This run uses the IHP SG13G2 PDK with a modified .lib file. The gates' delay, capacitance and power values were changed, so the results differ from those of the original IHP SG13G2. The other PDK files (.lef, .gds, wire RC) are unchanged.

$ cat src/rtl/fabric_cfg_pkg.sv
// Shared definitions for the fabric configuration chain loaders: the loader
// state encoding and the chain lengths of the tile chains it serves.
package fabric_cfg_pkg;

  typedef enum logic [2:0] {
    IDLE   = 3'd0,
    FETCH  = 3'd1,
    SHIFT  = 3'd2,
    DRAIN  = 3'd3,
    COMMIT = 3'd4,
    DONE   = 3'd5
  } state_t;

  // Config chain lengths per tile chain type.
  localparam int CB_N_CHAIN_LEN = 330;
  localparam int CB_E_CHAIN_LEN = 330;
  localparam int SB_CHAIN_LEN   = 480;

  // Number of config words needed to cover a chain.
  function automatic int nwords(input int chain_len, input int word);
    return (chain_len + word - 1) / word;
  endfunction

endpackage

$ cat src/rtl/cfg_serdes.sv
// Word-wide serializer/deserializer for one config chain: a PISO feeding
// shift_in LSB-first and a SIPO capturing the displaced chain bits at the
// index of the bit currently being shifted.
module cfg_serdes #(
  parameter int WORD = 32
) (
  input  logic                    clk,
  input  logic                    rst,
  input  logic                    load,
  input  logic [WORD-1:0]         load_data,
  input  logic                    clear,
  input  logic                    shift,
  input  logic [$clog2(WORD)-1:0] idx,
  input  logic                    sin,
  output logic                    sout,
  output logic [WORD-1:0]         par_data
);

  logic [WORD-1:0] wsr;
  logic [WORD-1:0] rsr;

  // Outgoing word: load on accept, then drop one bit per shift cycle.
  always_ff @(posedge clk or negedge rst) begin
    if (!rst) begin
      wsr <= '0;
    end else if (load) begin
      wsr <= load_data;
    end else if (shift) begin
      wsr <= wsr >> 1;
    end
  end

  // Readback word: cleared per word so bits beyond a short final word stay 0.
  always_ff @(posedge clk or negedge rst) begin
    if (!rst) begin
      rsr <= '0;
    end else if (clear) begin
      rsr <= '0;
    end else if (shift) begin
      rsr[idx] <= sin;
    end
  end

  assign sout     = wsr[0];
  assign par_data = rsr;

endmodule

$ cat src/rtl/config_chain_loader.sv
// Loads one tile config shift chain from a word stream, returns the displaced
// chain contents as readback words, and pulses set_in once the whole chain has
// been rewritten. A final word shorter than WORD has its upper bits discarded.
module config_chain_loader
  import fabric_cfg_pkg::*;
#(
  parameter int CHAIN_LEN = 330,
  parameter int WORD      = 32
) (
  input  logic            clk,
  input  logic            rst,
  input  logic            start,
  output logic            busy,
  output logic            done,
  input  logic [WORD-1:0] wr_data,
  input  logic            wr_valid,
  output logic            wr_ready,
  output logic [WORD-1:0] rd_data,
  output logic            rd_valid,
  input  logic            rd_ready,
  output logic            cen,
  output logic            shift_in,
  input  logic            shift_out,
  output logic            set_in
);

  localparam int CNTW = $clog2(CHAIN_LEN + 1);
  localparam int KW   = $clog2(WORD);

  state_t          state;
  logic [CNTW-1:0] bit_cnt;   // chain bits shifted so far in this load
  logic [KW-1:0]   k;         // bit index within the current word
  logic            last;      // current word completes the chain
  logic            accept;
  logic            chain_end;
  logic            word_end;
  logic            ser_bit;

  assign accept    = wr_valid && wr_ready;
  assign chain_end = (bit_cnt == CNTW'(CHAIN_LEN - 1));
  assign word_end  = (k == KW'(WORD - 1));

  // Load sequencing: fetch a word, shift it out, drain readback, repeat, commit.
  always_ff @(posedge clk or negedge rst) begin
    if (!rst) begin
      state   <= IDLE;
      bit_cnt <= '0;
      k       <= '0;
      last    <= 1'b0;
    end else begin
      case (state)
        IDLE, DONE: begin
          if (start) begin
            state   <= FETCH;
            bit_cnt <= '0;
            last    <= 1'b0;
          end
        end
        FETCH: begin
          if (accept) begin
            state <= SHIFT;
            k     <= '0;
          end
        end
        SHIFT: begin
          k <= k + 1'b1;
          // Held at CHAIN_LEN-1 rather than wrapping once the chain is full.
          if (!chain_end) begin
            bit_cnt <= bit_cnt + 1'b1;
          end
          if (chain_end) begin
            last  <= 1'b1;
            state <= DRAIN;
          end else if (word_end) begin
            state <= DRAIN;
          end
        end
        DRAIN: begin
          if (rd_ready) begin
            state <= last ? COMMIT : FETCH;
          end
        end
        COMMIT: begin
          state <= DONE;
        end
        default: begin
          state <= IDLE;
        end
      endcase
    end
  end

  assign busy     = (state == FETCH) || (state == SHIFT) ||
                    (state == DRAIN) || (state == COMMIT);
  assign done     = (state == DONE);
  assign wr_ready = (state == FETCH);
  assign rd_valid = (state == DRAIN);
  assign cen      = (state == SHIFT);
  assign set_in   = (state == COMMIT);
  assign shift_in = cen & ser_bit;

  cfg_serdes #(
    .WORD (WORD)
  ) u_serdes (
    .clk       (clk),
    .rst       (rst),
    .load      (accept),
    .load_data (wr_data),
    .clear     (accept),
    .shift     (cen),
    .idx       (k),
    .sin       (shift_out),
    .sout      (ser_bit),
    .par_data  (rd_data)
  );

endmodule

$ cat config.mk
export PLATFORM = ihp-sg13g2
export DESIGN_NAME = config_chain_loader
export DESIGN_NICKNAME = d
export VERILOG_FILES = /design/src/rtl/fabric_cfg_pkg.sv /design/src/rtl/cfg_serdes.sv /design/src/rtl/config_chain_loader.sv
export SDC_FILE = /design/constraint.sdc
export NUM_CORES = 1
export LEC_CHECK = 0
export BUFFER_PORTS_ARGS = -buffer_cell sg13g2_buf_2
export CAP_MARGIN = 20
export CORE_UTILIZATION = 51
export DETAILED_ROUTE_END_ITERATION = 6
export GPL_TIMING_DRIVEN = 0
export LIB_FILES = /design/modified/sg13g2_stdcell_typ_1p20V_25C.lib
export PLACE_DENSITY = 0.9
export RECOVER_POWER = 100
export REMOVE_ABC_BUFFERS = 1
export SLEW_MARGIN = 20
export SYNTH_ARGS = -nofsm -noshare
export SYNTH_HDL_FRONTEND = slang
export SYNTH_SLANG_ARGS = --single-unit
$ cat constraint.sdc
create_clock -name clk -period 1.2 [get_ports clk]
set_clock_uncertainty 0.15 [all_clocks]
set_input_delay 0 -clock clk [delete_from_list [all_inputs] [get_ports clk]]
set_output_delay 0 -clock clk [all_outputs]
set_load 0.02 [all_outputs]
$ cat ihp-sg13g2_excerpts/config.mk
# Excerpt of ihp-sg13g2/config.mk
# A value set with ?= is a default, which the design's own settings replace.
export DONT_USE_CELLS += \
sg13g2_lgcp_1 \
sg13g2_sighold \
sg13g2_slgcp_1 \
sg13g2_dfrbp_2
export CORE_MARGIN ?= 17.5
export PLACE_DENSITY ?= 0.65
export MIN_ROUTING_LAYER    ?= Metal2
export MAX_ROUTING_LAYER    ?= Metal5
$ cat ihp-sg13g2_excerpts/tech.lef
# Excerpt of ihp-sg13g2/lef/sg13g2_tech.lef
LAYER Metal2
  TYPE ROUTING ;
  DIRECTION VERTICAL ;
  PITCH 0.48 ;
  WIDTH 0.20 ;
END Metal2
LAYER Metal3
  TYPE ROUTING ;
  DIRECTION HORIZONTAL ;
  PITCH 0.42 ;
  WIDTH 0.20 ;
END Metal3
LAYER Metal4
  TYPE ROUTING ;
  DIRECTION VERTICAL ;
  PITCH 0.48 ;
  WIDTH 0.20 ;
END Metal4
LAYER Metal5
  TYPE ROUTING ;
  DIRECTION HORIZONTAL ;
  PITCH 0.42 ;
  WIDTH 0.20 ;
END Metal5
# Excerpt of ihp-sg13g2/lef/sg13g2_stdcell.lef
SITE CoreSite
  CLASS CORE ;
  SIZE 0.48 BY 3.78 ;
END CoreSite
$ cat ihp-sg13g2_excerpts/setRC.tcl
# Excerpt of ihp-sg13g2/setRC.tcl
# Resistance in kohm and capacitance in pF, per um of wire. Final timing uses extracted values instead.
set_layer_rc -layer Metal2 -resistance 2.53519E-03 -capacitance 1.69121E-04
set_layer_rc -layer Metal3 -resistance 1.54329E-03 -capacitance 1.82832E-04
set_layer_rc -layer Metal4 -resistance 6.31424E-04 -capacitance 1.66454E-04
set_layer_rc -layer Metal5 -resistance 6.84051E-04 -capacitance 8.57431E-05
set_wire_rc -signal -resistance 2.07259E-03 -capacitance 1.73072E-04
set_wire_rc -clock -resistance 2.48603E-03 -capacitance 1.44812E-04
$ cat ihp-sg13g2_excerpts/modified/cells.lib
/* modified .lib: these are not the original PDK's values */
/* Excerpt of the modified library that the flow read. It holds, for a selection of cell families,
   the type with the most total area after synthesis of the first run. It also covers part of the
   worst setup path after layout of the first run. Delay tables are given for some arcs of that
   path, cut to the rows and columns near its slews and loads. Further tables are examples, with
   their first few index points only. Other cells, attributes and tables are omitted. */
/* /design/modified/sg13g2_stdcell_typ_1p20V_25C.lib (modified) */
library (sg13g2_stdcell_typ_1p20V_25C) {
  delay_model : table_lookup;
  capacitive_load_unit (1,pf);
  leakage_power_unit : "1pW";
  time_unit : "1ns";
  voltage_unit : "1V";
  input_threshold_pct_fall : 50;
  input_threshold_pct_rise : 50;
  nom_voltage : 1.2;
  output_threshold_pct_fall : 50;
  output_threshold_pct_rise : 50;
  slew_lower_threshold_pct_fall : 20;
  slew_lower_threshold_pct_rise : 20;
  slew_upper_threshold_pct_fall : 80;
  slew_upper_threshold_pct_rise : 80;
  power_lut_template (POWER_7x7ds1) {
    variable_1 : input_transition_time;
    variable_2 : total_output_net_capacitance;
  }
  lu_table_template (TIMING_DELAY_7x7ds1) {
    variable_1 : input_net_transition;
    variable_2 : total_output_net_capacitance;
  }
  power_lut_template (passive_POWER_7x1ds1) {
    variable_1 : input_transition_time;
  }
  cell (sg13g2_a21o_1) {
    area : 12.7008;
    cell_leakage_power : 246.942;
    pin (X) {
      direction : "output";
      function : "((A1*A2)+B1)";
      timing () {
        related_pin : "A1";
        timing_sense : positive_unate;
        timing_type : combinational;
        cell_rise (TIMING_DELAY_7x7ds1) {
          index_1 ("0.0186, 0.0966");
          index_2 ("0.001, 0.0234");
          values ( \
            "0.0557304, 0.104507", \
            "0.0804837, 0.129347" \
          );
        }
      }
    }
    pin (A1) {
      direction : "input";
      capacitance : 0.00312522;
    }
    pin (A2) {
      direction : "input";
      capacitance : 0.00322844;
    }
    pin (B1) {
      direction : "input";
      capacitance : 0.00302637;
    }
  }
  cell (sg13g2_and2_1) {
    area : 9.072;
    cell_leakage_power : 265.587;
    pin (X) {
      direction : "output";
      function : "(A*B)";
      internal_power () {
        related_pin : "B";
        rise_power (POWER_7x7ds1) {
          index_1 ("0.0186, 0.0966");
          index_2 ("0.001, 0.0234, 0.039");
          values ( \
            "0.00675434, 0.00710222, 0.00710425", \
            "0.00654124, 0.00685266, 0.00693592" \
          );
        }
      }
    }
    pin (A) {
      direction : "input";
      capacitance : 0.00320363;
    }
    pin (B) {
      direction : "input";
      capacitance : 0.00319551;
    }
  }
  cell (sg13g2_and2_2) {
    area : 10.8864;
    pin (X) {
      direction : "output";
      function : "(A*B)";
      timing () {
        related_pin : "B";
        timing_sense : positive_unate;
        timing_type : combinational;
        cell_fall (TIMING_DELAY_7x7ds1) {
          index_1 ("0.0186, 0.0966, 0.174");
          index_2 ("0.001, 0.0468");
          values ( \
            "0.0595976, 0.111337", \
            "0.0913168, 0.14375", \
            "0.113783, 0.167842" \
          );
        }
      }
    }
    pin (A) {
      direction : "input";
      capacitance : 0.00319869;
    }
    pin (B) {
      direction : "input";
      capacitance : 0.00321706;
    }
  }
  cell (sg13g2_buf_16) {
    area : 45.36;
    pin (X) {
      direction : "output";
      function : "A";
      timing () {
        related_pin : "A";
        timing_sense : positive_unate;
        timing_type : combinational;
        cell_fall (TIMING_DELAY_7x7ds1) {
          index_1 ("0.0186, 0.0966");
          index_2 ("0.001, 0.3744");
          values ( \
            "0.0757475, 0.155472", \
            "0.120188, 0.201466" \
          );
        }
      }
    }
    pin (A) {
      direction : "input";
      capacitance : 0.0167089;
    }
  }
  cell (sg13g2_buf_8) {
    area : 23.5872;
    cell_leakage_power : 1066.74;
    pin (X) {
      direction : "output";
      function : "A";
      timing () {
        related_pin : "A";
        timing_sense : positive_unate;
        timing_type : combinational;
        cell_rise (TIMING_DELAY_7x7ds1) {
          index_1 ("0.0186, 0.0966, 0.174");
          index_2 ("0.001, 0.1872");
          values ( \
            "0.0670445, 0.154453", \
            "0.112414, 0.201234", \
            "0.141931, 0.233107" \
          );
        }
      }
    }
    pin (A) {
      direction : "input";
      capacitance : 0.00839446;
    }
  }
  cell (sg13g2_dfrbpq_1) {
    area : 48.9888;
    cell_leakage_power : 1072.08;
    pin (Q) {
      direction : "output";
      function : "IQ";
    }
    pin (CLK) {
      direction : "input";
      capacitance : 0.00268659;
      internal_power () {
        rise_power (passive_POWER_7x1ds1) {
          index_1 ("0.0186, 0.0966, 0.174");
          values ( \
            "0.00740136, 0.00714254, 0.00716022" \
          );
        }
      }
    }
    pin (D) {
      direction : "input";
      capacitance : 0.00137703;
    }
    pin (RESET_B) {
      direction : "input";
      capacitance : 0.00493406;
    }
    ff (IQ,IQN) {
      clear : "RESET_B'";
      clocked_on : "CLK";
      next_state : "D";
    }
  }
  cell (sg13g2_dfrbpq_2) {
    area : 50.8032;
    pin (Q) {
      direction : "output";
      function : "IQ";
      timing () {
        related_pin : "CLK";
        timing_sense : non_unate;
        timing_type : rising_edge;
        cell_rise (TIMING_DELAY_7x7ds1) {
          index_1 ("0.0186, 0.0966, 0.174");
          index_2 ("0.001, 0.0468");
          values ( \
            "0.154081, 0.220105", \
            "0.188626, 0.254642", \
            "0.212258, 0.27826" \
          );
        }
      }
    }
    pin (CLK) {
      direction : "input";
      capacitance : 0.00269569;
    }
    pin (D) {
      direction : "input";
      capacitance : 0.00138058;
    }
    pin (RESET_B) {
      direction : "input";
      capacitance : 0.0049768;
    }
    ff (IQ,IQN) {
      clear : "RESET_B'";
      clocked_on : "CLK";
      next_state : "D";
    }
  }
  cell (sg13g2_inv_1) {
    area : 5.4432;
    cell_leakage_power : 146.797;
    pin (Y) {
      direction : "output";
      function : "!(A)";
      timing () {
        related_pin : "A";
        timing_sense : negative_unate;
        timing_type : combinational;
        cell_rise (TIMING_DELAY_7x7ds1) {
          index_1 ("0.0186, 0.0966, 0.174");
          index_2 ("0.001, 0.0234");
          values ( \
            "0.0135727, 0.056032", \
            "0.02629, 0.0840701", \
            "0.0326431, 0.10628" \
          );
        }
      }
    }
    pin (A) {
      direction : "input";
      capacitance : 0.00430117;
    }
  }
  cell (sg13g2_mux2_1) {
    area : 18.144;
    cell_leakage_power : 396.606;
    pin (X) {
      direction : "output";
      function : "(!S*A0)+(S*A1)";
      timing () {
        related_pin : "A0";
        timing_sense : positive_unate;
        timing_type : combinational;
        cell_fall (TIMING_DELAY_7x7ds1) {
          index_1 ("0.0186, 0.0966, 0.174");
          index_2 ("0.001, 0.0234");
          values ( \
            "0.0690016, 0.121847", \
            "0.0914359, 0.145056", \
            "0.108432, 0.163662" \
          );
        }
      }
      internal_power () {
        related_pin : "S";
        rise_power (POWER_7x7ds1) {
          index_1 ("0.0186, 0.0966");
          index_2 ("0.001, 0.0234, 0.039");
          values ( \
            "0.00862293, 0.0089845, 0.00901063", \
            "0.00853616, 0.00887939, 0.00893487" \
          );
        }
      }
    }
    pin (A0) {
      direction : "input";
      capacitance : 0.00280836;
    }
    pin (A1) {
      direction : "input";
      capacitance : 0.00291346;
    }
    pin (S) {
      direction : "input";
      capacitance : 0.00510081;
    }
  }
  cell (sg13g2_nand2_1) {
    area : 7.2576;
    cell_leakage_power : 118.619;
    pin (Y) {
      direction : "output";
      function : "!(A*B)";
    }
    pin (A) {
      direction : "input";
      capacitance : 0.00297251;
    }
    pin (B) {
      direction : "input";
      capacitance : 0.00306746;
    }
  }
  cell (sg13g2_nand3b_1) {
    area : 12.7008;
    pin (Y) {
      direction : "output";
      function : "!(!A_N*B*C)";
      timing () {
        related_pin : "B";
        timing_sense : negative_unate;
        timing_type : combinational;
        cell_fall (TIMING_DELAY_7x7ds1) {
          index_1 ("0.0186, 0.0966");
          index_2 ("0.001, 0.0234");
          values ( \
            "0.0663532, 0.227056", \
            "0.0956129, 0.266608" \
          );
        }
      }
    }
    pin (A_N) {
      direction : "input";
      capacitance : 0.00228924;
    }
    pin (B) {
      direction : "input";
      capacitance : 0.00306228;
    }
    pin (C) {
      direction : "input";
      capacitance : 0.00307954;
    }
  }
  cell (sg13g2_nor2_1) {
    area : 7.2576;
    cell_leakage_power : 101.167;
    pin (Y) {
      direction : "output";
      function : "!(A+B)";
    }
    pin (A) {
      direction : "input";
      capacitance : 0.00304068;
    }
    pin (B) {
      direction : "input";
      capacitance : 0.00291906;
    }
  }
  cell (sg13g2_nor2b_2) {
    area : 12.7008;
    pin (Y) {
      direction : "output";
      function : "!(A+!B_N)";
      timing () {
        related_pin : "B_N";
        timing_sense : positive_unate;
        timing_type : combinational;
        cell_rise (TIMING_DELAY_7x7ds1) {
          index_1 ("0.0186, 0.0966");
          index_2 ("0.001, 0.0468, 0.078");
          values ( \
            "0.0565613, 0.154067, 0.218722", \
            "0.0839405, 0.181531, 0.246391" \
          );
        }
      }
    }
    pin (A) {
      direction : "input";
      capacitance : 0.00567165;
    }
    pin (B_N) {
      direction : "input";
      capacitance : 0.00268047;
    }
  }
  cell (sg13g2_o21ai_1) {
    area : 9.072;
    cell_leakage_power : 203.89;
    pin (Y) {
      direction : "output";
      function : "!((A1+A2)*B1)";
      timing () {
        related_pin : "A1";
        timing_sense : negative_unate;
        timing_type : combinational;
        cell_rise (TIMING_DELAY_7x7ds1) {
          index_1 ("0.0186, 0.0966");
          index_2 ("0.001, 0.0234, 0.039");
          values ( \
            "0.05481, 0.183374, 0.271407", \
            "0.0781856, 0.209946, 0.298211" \
          );
        }
      }
    }
    pin (A1) {
      direction : "input";
      capacitance : 0.00394471;
    }
    pin (A2) {
      direction : "input";
      capacitance : 0.0039085;
    }
    pin (B1) {
      direction : "input";
      capacitance : 0.00375527;
    }
  }
  cell (sg13g2_or4_1) {
    area : 14.5152;
    cell_leakage_power : 182.44;
    pin (X) {
      direction : "output";
      function : "(A+B+C+D)";
      timing () {
        related_pin : "A";
        timing_sense : positive_unate;
        timing_type : combinational;
        cell_rise (TIMING_DELAY_7x7ds1) {
          index_1 ("0.0186, 0.0966, 0.174");
          index_2 ("0.001, 0.0234");
          values ( \
            "0.0587685, 0.119356", \
            "0.0962481, 0.156703", \
            "0.122147, 0.183676" \
          );
        }
      }
    }
    pin (A) {
      direction : "input";
      capacitance : 0.00287251;
    }
    pin (B) {
      direction : "input";
      capacitance : 0.00277184;
    }
    pin (C) {
      direction : "input";
      capacitance : 0.00273547;
    }
    pin (D) {
      direction : "input";
      capacitance : 0.00264434;
    }
  }
  cell (sg13g2_xnor2_1) {
    area : 14.5152;
    cell_leakage_power : 278.517;
    pin (Y) {
      direction : "output";
      function : "!(A^B)";
      timing () {
        related_pin : "A";
        timing_sense : non_unate;
        timing_type : combinational;
        cell_rise (TIMING_DELAY_7x7ds1) {
          index_1 ("0.0186, 0.0966");
          index_2 ("0.001, 0.0234, 0.039");
          values ( \
            "0.0446048, 0.15286, 0.226605", \
            "0.067189, 0.179238, 0.253281" \
          );
        }
      }
    }
    pin (A) {
      direction : "input";
      capacitance : 0.00781429;
    }
    pin (B) {
      direction : "input";
      capacitance : 0.00707275;
    }
  }
}
The following results are with the modified .lib, not the original.
; ---- Use of the excerpt's cells after synthesis of the first run
[synth_cells_by_type]
columns = cell_type, n, area_um2
row1 = dfrbpq_1, 82, 4017.1
row2 = mux2_1, 90, 1633.0
row3 = and2_1, 34, 308.4
row4 = nand2_1, 35, 254.0
row5 = buf_8, 10, 235.9
row6 = nor2_1, 22, 159.7
row7 = buf_16, 3, 136.1
row8 = xnor2_1, 6, 87.1
row9 = o21ai_1, 9, 81.6
row10 = a21o_1, 5, 63.5
row11 = nand3b_1, 5, 63.5
row12 = inv_1, 11, 59.9
row13 = or4_1, 2, 29.0
row14 = nor2b_2, 2, 25.4
row15 = types not in the excerpt (21), 71, 776.4
row16 = all cells, 387, 7930.6

; ---- Worst setup path after layout of the first run, arc by arc
; Loads are pin plus wire capacitance. Wire resistance can move a delay away from a plain table lookup.
[layout_launch]
path_kind = reg-to-reg
launch_clock_arrival_ns = 0.4165
[layout_path_arcs]
columns = cell_type, arc, edges, input_wire_delay_ns, input_slew_ns, load_cap_pF, cell_delay_ns, out_arrival_ns
row1 = dfrbpq_2, CLK -> Q, rise -> rise, 0.0000, 0.0471, 0.0120, 0.1825, 0.5990
row2 = buf_8, A -> X, rise -> rise, 0.0000, 0.0351, 0.0292, 0.0897, 0.6887
row3 = buf_16, A -> X, rise -> rise, 0.0008, 0.0335, 0.0305, 0.0828, 0.7722
row4 = nor2b_2, B_N -> Y, rise -> rise, 0.0004, 0.0264, 0.0066, 0.0713, 0.8439
row5 = nand3b_1, B -> Y, rise -> fall, 0.0001, 0.0334, 0.0121, 0.1525, 0.9964
row6 = buf_4, A -> X, fall -> fall, 0.0002, 0.1450, 0.0394, 0.1710, 1.1676
row7 = buf_8, A -> X, fall -> fall, 0.0009, 0.0563, 0.0376, 0.1125, 1.2810
row8 = buf_16, A -> X, fall -> fall, 0.0011, 0.0357, 0.0307, 0.0918, 1.3739
row9 = and2_2, B -> X, fall -> fall, 0.0003, 0.0266, 0.0245, 0.0890, 1.4632
row10 = buf_4, A -> X, fall -> fall, 0.0003, 0.0432, 0.0214, 0.1061, 1.5695
row11 = mux2_1, A0 -> X, fall -> fall, 0.0003, 0.0371, 0.0094, 0.0942, 1.6639
[layout_capture]
arrival_ns = 1.6641
t_required_ns = 1.3586
slack_ns = -0.3055

The following results are with the modified .lib, not the original.
==> impl_metrics.ini, run 1 <==
[status]
violations = max-fanout violations, negative setup slack
status = complete, but fails checks

[route]
dr_wl_metal4_um = 1190
drc = 0
wl_per_cell_um = 30.2
via_count = 3753
wl_metal2_um = 10100
routed_wl_um = 18400
drt_iter0_drc = 316
wl_metal3_um = 7040
dr.pass1.iters = 5
ant_nets = 0
via_per_inst = 6.17

[floorplanning]
initial_core_util_pct = 52.7
die_w_um = 160
row_count = 32
core-area_mm2 = 0.0150
num_io_pins = 77
die_area_mm2 = 0.0255
taps = 0
fp.dieH_um = 160

[timing]
worst_slack_ns = -0.305
tightest_slew_ns = 0.309
fmax_mhz = 664
fin_crit_ns = 1.51
hold-worst-slack_ns = 0.0487
relSlewSlack_pct = 87.7
report.final.slew_viol_count = 0
fin_crit_sh_pct = 125
rsz0062_at_grt = true
setup_viol = 88
hold_viol = 0
drv_fanout = 1

[yosys]
synth_comb_area_leader = multiplexers
seq_area_frac_synth_pct = 50.7
syn_inst = 387
synth.area.top_cells = dfrbpq_1, mux2_1, and2_1
ys_types = 35
yosys.area_share.simple_pct = 16.7
muxShareOfSynthArea_pct = 20.6
yosys_warnings = 1
yosysTopAreaCellShare_pct = 50.7
synth-main-ff-cell = dfrbpq_1
synth_area_mm2 = 0.00793
yosysTopAreaCell = dfrbpq_1
ys_ff_latch = 82
synth-xor-area-share_pct = 1.28
syn_avg_cell_area_um2 = 20.5
synth-compound-area-share_pct = 3.25

[finish]
final_common_cell = mux2_1
drive_gt1_share_pct = 25.5
antennaDiodeCount = 0
area_delta_synth_final_pct = 39.7
final_core_util_pct = 73.7
mostFrequentLayoutCells = mux2_1, buf_1, dfrbpq_1, buf_2, buf_8
fin_nets = 634

[placed_design]
gp_congestion = 0.498
dpl.hpwl_um = 11300
port_buffers = 76
post-place-ws_ns = -1.23

[grt]
grt_pass1_wl_um = 27100
grt.overflow.total = 0
grt_pass1_vias = 3743
grt_antenna_before_repair = 0
grt_usage_pct = 9.54
grt_max_degree = 17

[critical_path]
r2r-start = state[0]$_DFFE_PN0P_
cp-start-kind = register
critPathMaxFanout = 4
cp-startpoint = state[0]$_DFFE_PN0P_
required_ns = 1.36
cp_data_arrival_time_ns = 1.66
end_kind = register
path_class = register to register

[clock_network]
cts.sinks = 82
root_buffer = buf_4
clkTransAtPathRegs_ns = 0.05
cts_tree = done
htree_levels = 4
max-clock-path-buffers = 2
numCtsBuffers = 17
clock_latency_ns = 0.42

[power]
p_leak_nw = 544
ir_worst_vdd_mv = 8.08
p_total_mw = 9.02
power_density_mw_per_mm2 = 814

[min_path]
worstHoldStart = wr_data[18]
hold_path_class = input pin to register

[flow_run]
drv_cap = 0
registers in the layout, indices dropped and copies added, names as in the netlist:
name	count
k	5
state	3
u_serdes.wsr	32
u_serdes.par_data	32
bit_cnt	9
last	1
where the power goes:
part           total (mW)  internal, mW  switching, mW
Clock                1.65         0.913          0.735
Combinational        3.90          2.17           1.73
Sequential           3.47          3.19          0.275
final cells by class:
cell class | count | area [um^2]
Clock buffer | 31 | 519
Fill cell | 567 | 3960
Inverter | 12 | 83.5
Multi-Input combinational cell | 264 | 3370
Sequential cell | 82 | 4020
Timing Repair Buffer | 219 | 3090
synthesized netlist by cell type (2+ instances only):
library cell / n
a21o_1: 5
a21oi_1: 6
a22oi_1: 4
and2_1: 34
buf_1: 6
buf_16: 3
buf_2: 6
buf_4: 4
buf_8: 10
dfrbpq_1: 82
inv_1: 11
mux2_1: 90
nand2_1: 35
nand2b_1: 7
nand3_1: 10
nand3b_1: 5
nor2_1: 22
nor2b_2: 2
nor3_1: 6
nor3_2: 2
nor4_1: 4
nor4_2: 5
o21ai_1: 9
or3_1: 2
or4_1: 2
xnor2_1: 6
cells by family (layout without fill, tap and decap cells):
family,count (synthesis),in the layout
AND/OR/NAND/NOR,142,142
AO/OA/AOI/OAI,25,25
flip-flops,82,82
buffers and inverters,41,262
multiplexers,90,90
XOR/XNOR,7,7
worst paths after layout:
| check | depth (start not counted) | slack, ns | endpoint |
|---|---|---|---|
| max | 10 | -0.31 | u_serdes.par_data[6]$_DFFE_PN0P_ |
| min | 3 | 0.05 | u_serdes.wsr[18]$_DFFE_PN0P_ |
| max reg2reg | 10 | -0.31 | u_serdes.par_data[6]$_DFFE_PN0P_ |
| min reg2reg | 2 | 0.13 | u_serdes.par_data[21]$_DFFE_PN0P_ |
| max in group asynchronous | 5 | 0.22 | u_serdes.par_data[0]$_DFFE_PN0P_ |
| min in group asynchronous | 3 | 0.08 | bit_cnt[7]$_DFFE_PN0P_ |
through the flow:
stage	area, um^2	TNS, ns	std cells
global route	11100	-25.07	608
finish	11100	-18.63	608
CTS	10900	-14.61	595
floorplan	7400	-110.75	358
detailed placement	8420	-68.21	479
global placement	8090	-194.89	434
timing repair:
item	in CTS	in global routing
pin swaps	14	7
endpoints found under the hold margin	71	0
cloned	0	0
resized for setup	115	31
hold buffers	37	0
setup buffers	52	17
endpoints found under the setup margin	88	88
critical path: stages, from the launching register on:
cell and delay [ns]:
dfrbpq_2 0.18, buf_8 0.09, buf_16 0.08, nor2b_2 0.07, nand3b_1 0.15, buf_4 0.17
buf_8 0.11, buf_16 0.09, and2_2 0.09, buf_4 0.11, mux2_1 0.09
layer usage:
metal   track usage (%)  vias to the layer above  share of wire (%)
Metal5           0.0823                        -              0.049
Metal4            0.728                        4                6.5
Metal3             13.1                      177                 38
Metal2             25.9                     1745                 55
Metal1                -                     1827                  -
(Power assumes the default switching activity.)
==> run 2, diff against run 1 <==
--- a/config.mk
+++ b/config.mk
@@ -7,12 +7,12 @@
 export LEC_CHECK = 0
 export BUFFER_PORTS_ARGS = -buffer_cell sg13g2_buf_2
 export CAP_MARGIN = 20
-export CORE_UTILIZATION = 51
+export CORE_UTILIZATION = 55
 export DETAILED_ROUTE_END_ITERATION = 6
 export GPL_TIMING_DRIVEN = 0
 export LIB_FILES = /design/modified/sg13g2_stdcell_typ_1p20V_25C.lib
-export PLACE_DENSITY = 0.9
-export RECOVER_POWER = 100
+export PLACE_DENSITY = 0.92
+export RECOVER_POWER = 50
 export REMOVE_ABC_BUFFERS = 1
 export SLEW_MARGIN = 20
 export SYNTH_ARGS = -nofsm -noshare
==> constraint.sdc (replaced) <==
create_clock -name clk -period 1.65 [get_ports clk]
set_clock_uncertainty 0.15 [all_clocks]
set_input_delay 0 -clock clk [delete_from_list [all_inputs] [get_ports clk]]
set_output_delay 0 -clock clk [all_outputs]
set_load 0.02 [all_outputs]
The following results are with the modified .lib, not the original.
==> run 2 against run 1 <==
  * The flow finishes with violations (max-fanout violations)
  * Clock power fell by 28%
  * Critical path type unchanged
  * Combinational power shrank 46%
  * Power decreased by 35%
  * Count of clock-buffer cells in the layout is the same
  * Die area is 5.7% lower
  * Critical path depth shrank 4
  * Global-route usage down 0.73 points
  * First-iteration DRC count fell by 44%
  * Cell area fell by 10%
  * Via count shrank 8.8%
==> impl_metrics.ini, run 2 (same netlist as run 1, synthesis figures left out) <==
[status]
status = complete, but fails checks
violations = max-fanout violations

[floorplanning]
core-area_mm2 = 0.0140
num_io_pins = 77
row_count = 31
initial_core_util_pct = 56.6
taps = 0
die_area_mm2 = 0.0240
die_w_um = 155
fp.dieH_um = 155

[timing]
relSlewSlack_pct = 88.3
setup_viol = 0
hold-worst-slack_ns = 0.0601
fin_tns_setup_ns = 0
report.final.slew_viol_count = 0
hold_viol = 0
tightest_slew_ns = 0.293
fmax_mhz = 621
drv_fanout = 1
fin_crit_sh_pct = 97.6
fin_crit_ns = 1.61

[grt]
grt.overflow.total = 0
grt.busiest_layer = Metal2
grt_max_degree = 17
grt_pass1_wl_um = 24100
grt_antenna_before_repair = 0
use_metal3_pct = 13.1
metal4_usage_pct = 0
grt_usage_pct = 8.81
grt_pass1_vias = 3611
use_metal2_pct = 23.4

[route]
drt_iter0_drc = 178
ant_nets = 0
via_count = 3422
via_per_inst = 6.06
drc = 0
wl_per_cell_um = 27.4
routed_wl_um = 15500
dr.pass1.iters = 4

[finish]
fill_cells = 614
multi_input_area_mm2 = 0.00332
final_common_cell = mux2_1
fin_nets = 591
regArea_mm2 = 0.00402
drive_gt1_share_pct = 20.2
fin_area_mm2 = 0.00996
mostFrequentLayoutCells = mux2_1, dfrbpq_1, buf_1, buf_2, dlygate4sd3_1
area_delta_synth_final_pct = 25.6
antennaDiodeCount = 0

[placed_design]
gp_congestion = 0.497
place_area_mm2 = 0.00842
dpl.hpwl_um = 10700
port_buffers = 76

[clock_network]
max-clock-path-buffers = 2
htree_levels = 4
cts_tree = done
numCtsBuffers = 17
root_buffer = buf_4
clock_latency_ns = 0.40
cts.sinks = 82
clkTransAtPathRegs_ns = 0.05

[power]
power_density_mw_per_mm2 = 586
p_leak_nw = 494
ir_worst_vdd_mv = 14.0

[flow_run]
drv_cap = 0

[critical_path]
required_ns = 1.80
max_stage_delay_ns = 0.45
cp_data_arrival_time_ns = 1.76
end_kind = register
crit_slowest_cell = dlygate4sd3_1
cp-start-kind = register
path_class = register to register
path_cells = buf_1 -> nand2_1 -> nor2_2 -> a221oi_1 -> o21ai_1 -> dlygate4sd3_1
critPathMaxFanout = 8

[min_path]
hold_path_class = input pin to register
-- run 2: cell types whose count changed in the layout (fill, tap and decap cells not counted), moves of 2 or more --
cell	before	now
nor2_2	4	2
buf_1	85	71
nor4_1	2	4
buf_2	63	65
dlygate4sd3_1	37	39
nor4_2	7	5
buf_16	17	4
buf_4	10	4
nand2_2	6	1
nand2_1	30	35
nor2_1	19	21
buf_8	38	24
-- run 2: report_power, final --
group / switching [mW] / internal [mW] / total (mW)
Sequential: 0.204 / 2.32 / 2.53
Combinational: 1.01 / 1.11 / 2.12
Clock: 0.530 / 0.663 / 1.19
-- run 2: worst paths after layout --
kind	slack, ns	from	cells past startpoint	end
worst min-delay path	0.06	wr_data[8]	3	u_serdes.wsr[8]$_DFFE_PN0P_
min in group asynchronous	0.26	rst	3	u_serdes.par_data[9]$_DFFE_PN0P_
worst max register to register	0.04	k[2]$_DFFE_PN0P_	6	state[0]$_DFFE_PN0P_
worst min register to register	0.13	u_serdes.wsr[31]$_DFFE_PN0P_	2	u_serdes.wsr[31]$_DFFE_PN0P_
max in group asynchronous	0.37	rst	5	bit_cnt[4]$_DFFE_PN0P_
worst max-delay path	0.04	k[2]$_DFFE_PN0P_	6	state[0]$_DFFE_PN0P_
-- run 2: metal layers --
| metal | routed length, um | vias to the layer above |
|---|---|---|
| Metal5 | 0 | - |
| Metal4 | 511 | 0 |
| Metal3 | 6270 | 73 |
| Metal2 | 8680 | 1617 |
| Metal1 | - | 1732 |
-- run 2: timing repair --
| item | CTS | global route |
|---|---|---|
| resized for setup | 39 | 20 |
| hold endpoints to repair | 66 | 0 |
| endpoints found under the setup margin | 66 | 50 |
| cloned | 0 | 0 |
| hold buffers | 39 | 0 |
| setup buffers | 3 | 13 |
| pin swaps | 2 | 2 |
-- run 2: final cells by class --
type | count | share of cell area, %
Sequential cell | 82 | 40.3
Multi-Input combinational cell | 264 | 33.4
Timing Repair Buffer | 176 | 20.4
Clock buffer | 31 | 5.21
Inverter | 12 | 0.728
-- run 2: critical path, delay by kind of cell (launching register included) --
family	cells	cell delay (ns)
buf+inv	2	0.65
simple gates	2	0.36
flops	1	0.17
compound gates	2	0.17
-- run 2: through the flow --
step | cells | power, mW | worst slack, ns | util, %
final | 565 | 5.84 | 0.0401 | 71.1
after global routing | 565 | 6.18 | -0.0154 | 71.1
after CTS | 552 | 5.73 | 0.00265 | 70.0
after detailed placement | 479 | 4.28 | -0.609 | 60.1
after global placement | 434 | 4.27 | -2.37 | 57.8
after floorplan | 358 | 3.85 | -1.42 | -
==> run 3, diff against run 2 <==
--- a/config.mk
+++ b/config.mk
@@ -17,4 +17,5 @@
 export SLEW_MARGIN = 20
 export SYNTH_ARGS = -nofsm -noshare
 export SYNTH_HDL_FRONTEND = slang
+export SYNTH_HIERARCHICAL = 1
 export SYNTH_SLANG_ARGS = --single-unit
The following results are with the modified .lib, not the original.
==> run 3 against run 2 <==
  * The flow still finishes with violations (max-fanout violations)
  * Sequential cell count stayed put
  * Count of clock-buffer cells in the layout stayed put
  * First-iteration DRC count is 93% higher
  * Largest power group unchanged
==> impl_metrics.ini, run 3 <==
[route]
wl_metal3_um = 6620
via_per_inst = 6.11
ant_nets = 0
routed_wl_um = 17000
wl_metal2_um = 9330
wl_per_cell_um = 26.3
dr_wl_metal4_um = 1050
via_count = 3954
dr.pass1.iters = 4
drc = 0
drt_iter0_drc = 343

[critical_path]
r2r-start = state[0]$_DFFE_PN0P_
path_cells = buf_8 -> nand2b_1 -> nor3_2 -> buf_8 -> buf_4 -> buf_8 -> buf_8 -> nor2b_2 -> buf_2 -> buf_8 -> mux2_1
cp-start-kind = register
rr_worst_depth = 11
path_class = register to register
end_kind = register
r2r-end = u_serdes/par_data[14]$_DFFE_PN0P_
max_stage_delay_ns = 0.18
critPathMaxFanout = 8
cpMostUsedCell = buf_8
crit_slowest_cell = dfrbpq_2
cp_data_arrival_time_ns = 1.76
required_ns = 1.80
r2r_setup_slack_ns = 0.04

[grt]
grt.busiest_layer = Metal2
grt_pass1_wl_um = 26500
use_metal2_pct = 26.2
use_metal3_pct = 13.2
grt_antenna_before_repair = 0
grt_pass1_vias = 4023
metal4_usage_pct = 0.435
grt_usage_pct = 9.59
grt.overflow.total = 0
grt_max_degree = 17

[yosys]
yosysTopAreaCell = dfrbpq_1
synth_area_mm2 = 0.00798
synth-main-ff-cell = dfrbpq_1
seq_area_frac_synth_pct = 50.3
yosysTopAreaCellShare_pct = 50.3
ys_ff_latch = 82
synth_common_cells = dfrbpq_1, nor2b_1, o21ai_1
synth.area.top_cells = dfrbpq_1, nor2b_1, mux2_1
syn_inst = 462
syn_avg_cell_area_um2 = 17.3
yosys_warnings = 4
ys_types = 32
yosys.cell_count.top_type = dfrbpq_1

[finish]
area_delta_synth_final_pct = 26.0
fill_cells = 604
fin_cells = 647
final_common_cell = dfrbpq_1
antennaDiodeCount = 0
drive_gt1_share_pct = 18.9
fin_nets = 673
mostFrequentLayoutCells = dfrbpq_1, buf_1, buf_2, nor2b_1, o21ai_1

[power]
power_density_mw_per_mm2 = 564
p_switching_mw = 1.97
sw_frac_of_total_pct = 34.7
sequentialPowerShare_pct = 43.7
p_leak_nw = 483
ir_worst_vdd_mv = 5.59
p_total_mw = 5.67
pwr-share-clk_pct = 20.7
p_int_mw = 3.70
combPwrFrac_pct = 35.7

[min_path]
worstHoldStart = wr_data[13]
hold_depth = 4
hold_path_class = input pin to register
holdPathEnd = u_serdes/wsr[13]$_DFFE_PN0P_

[timing]
fin_crit_ns = 1.61
drv_fanout = 1
fmax_mhz = 623
hold-worst-slack_ns = 0.0719
report.final.slew_viol_count = 0
setup_viol = 0
fin_crit_sh_pct = 97.3
hold_viol = 0
relSlewSlack_pct = 88.4
tightest_slew_ns = 0.292
fin_tns_setup_ns = 0

[floorplanning]
row_count = 31
core-area_mm2 = 0.0141
taps = 0
num_io_pins = 77
fp.dieH_um = 155
die_w_um = 155
initial_core_util_pct = 56.8
die_area_mm2 = 0.0242

[clock_network]
htree_levels = 4
clkTransAtPathRegs_ns = 0.04
max-clock-path-buffers = 2
numCtsBuffers = 17
root_buffer = buf_4
clock_latency_ns = 0.41
cts_tree = done
cts.sinks = 82

[flow_run]
drv_cap = 0

[placed_design]
gp_congestion = 0.509
port_buffers = 76
dpl.hpwl_um = 11400
place_inst = 569

[status]
violations = max-fanout violations
status = complete, but fails checks
run 3: changes by cell type after synthesis, moves of 6 or more:
cell     before  now
mux2_1       90   33
nor2_1       22   30
buf_1         6    0
nand3_1      10   16
buf_2         6   22
and2_1       34    5
o21ai_1       9   46
a21oi_1       6   38
nor2b_1       1   68
run 3: logic make-up (layout without fill, tap and decap cells):
group	after synthesis	count (layout)	share of synthesized area, %
AO/OA/AOI/OAI	95	95	11.3
XOR/XNOR	5	5	0.909
multiplexers	33	33	7.50
flip-flops	82	82	50.3
buffers and inverters	43	228	6.82
AND/OR/NAND/NOR	204	204	23.1
run 3: power by group through the flow:
stage / clock network (mW) / registers (mW) / logic [mW]
finish: 1.17 / 2.48 / 2.02
global route: 1.27 / 2.51 / 2.24
CTS: 1.18 / 2.48 / 1.88
detailed placement: 0 / 2.49 / 1.72
global placement: 0 / 2.58 / 1.39
floorplan: 0 / 2.56 / 1.05
run 3: worst max path at each step:
stage	slack [ns]	endpoint	start
2_1_floorplan	-1.85	u_serdes/par_data[0]$_DFFE_PN0P_	state[0]$_DFFE_PN0P_
3_3_place_gp	-2.99	u_serdes/par_data[12]$_DFFE_PN0P_	state[0]$_DFFE_PN0P_
3_5_place_dp	-0.98	u_serdes/par_data[9]$_DFFE_PN0P_	state[0]$_DFFE_PN0P_
4_1_cts	-0.007	shift_in	state[0]$_DFFE_PN0P_
5_1_grt	-0.02	u_serdes/par_data[14]$_DFFE_PN0P_	state[0]$_DFFE_PN0P_
6_report	0.04	u_serdes/par_data[14]$_DFFE_PN0P_	state[0]$_DFFE_PN0P_
run 3: routing by layer:
metal   vias to the layer above  part of all wire [%]
Metal1                     1990                     -
Metal2                     1810                    55
Metal3                      154                    39
Metal4                        0                   6.2
Metal5                        -                     0
run 3: critical path, delay by kind of cell (launching register included):
family	cells	cell delay, ns
buffers and inverters	7	0.78
multiplexers	1	0.09
AND/OR/NAND/NOR	3	0.29
flip-flops	1	0.18
run 3: metrics by stage:
stage                     setup slack, ns  utilization (%)  cell area (um^2)
after CTS                        -0.00733             71.2             10000
final                              0.0445             71.5             10100
after global placement              -2.99             58.2              8180
after floorplan                     -1.85                -              7490
after detailed placement           -0.980             61.5              8650
after global routing              -0.0158             71.5             10100
run 3: what timing repair did:
| action | in CTS | in global routing |
|---|---|---|
| cloned | 0 | 0 |
| setup buffers | 8 | 3 |
| gates resized for setup | 31 | 20 |
| pin swaps | 1 | 2 |
| hold buffers | 39 | 0 |
| hold endpoints to repair | 86 | 0 |
| endpoints found under the setup margin | 68 | 59 |
run 3: cell type report:
class	instances	area [um^2]	area share [%]
clock buffers	31	519	5.16
inverters	9	54.4	0.541
multi-input cells	337	3430	34.1
flip-flops and latches	82	4020	40.0
repair buffers	188	2030	20.2
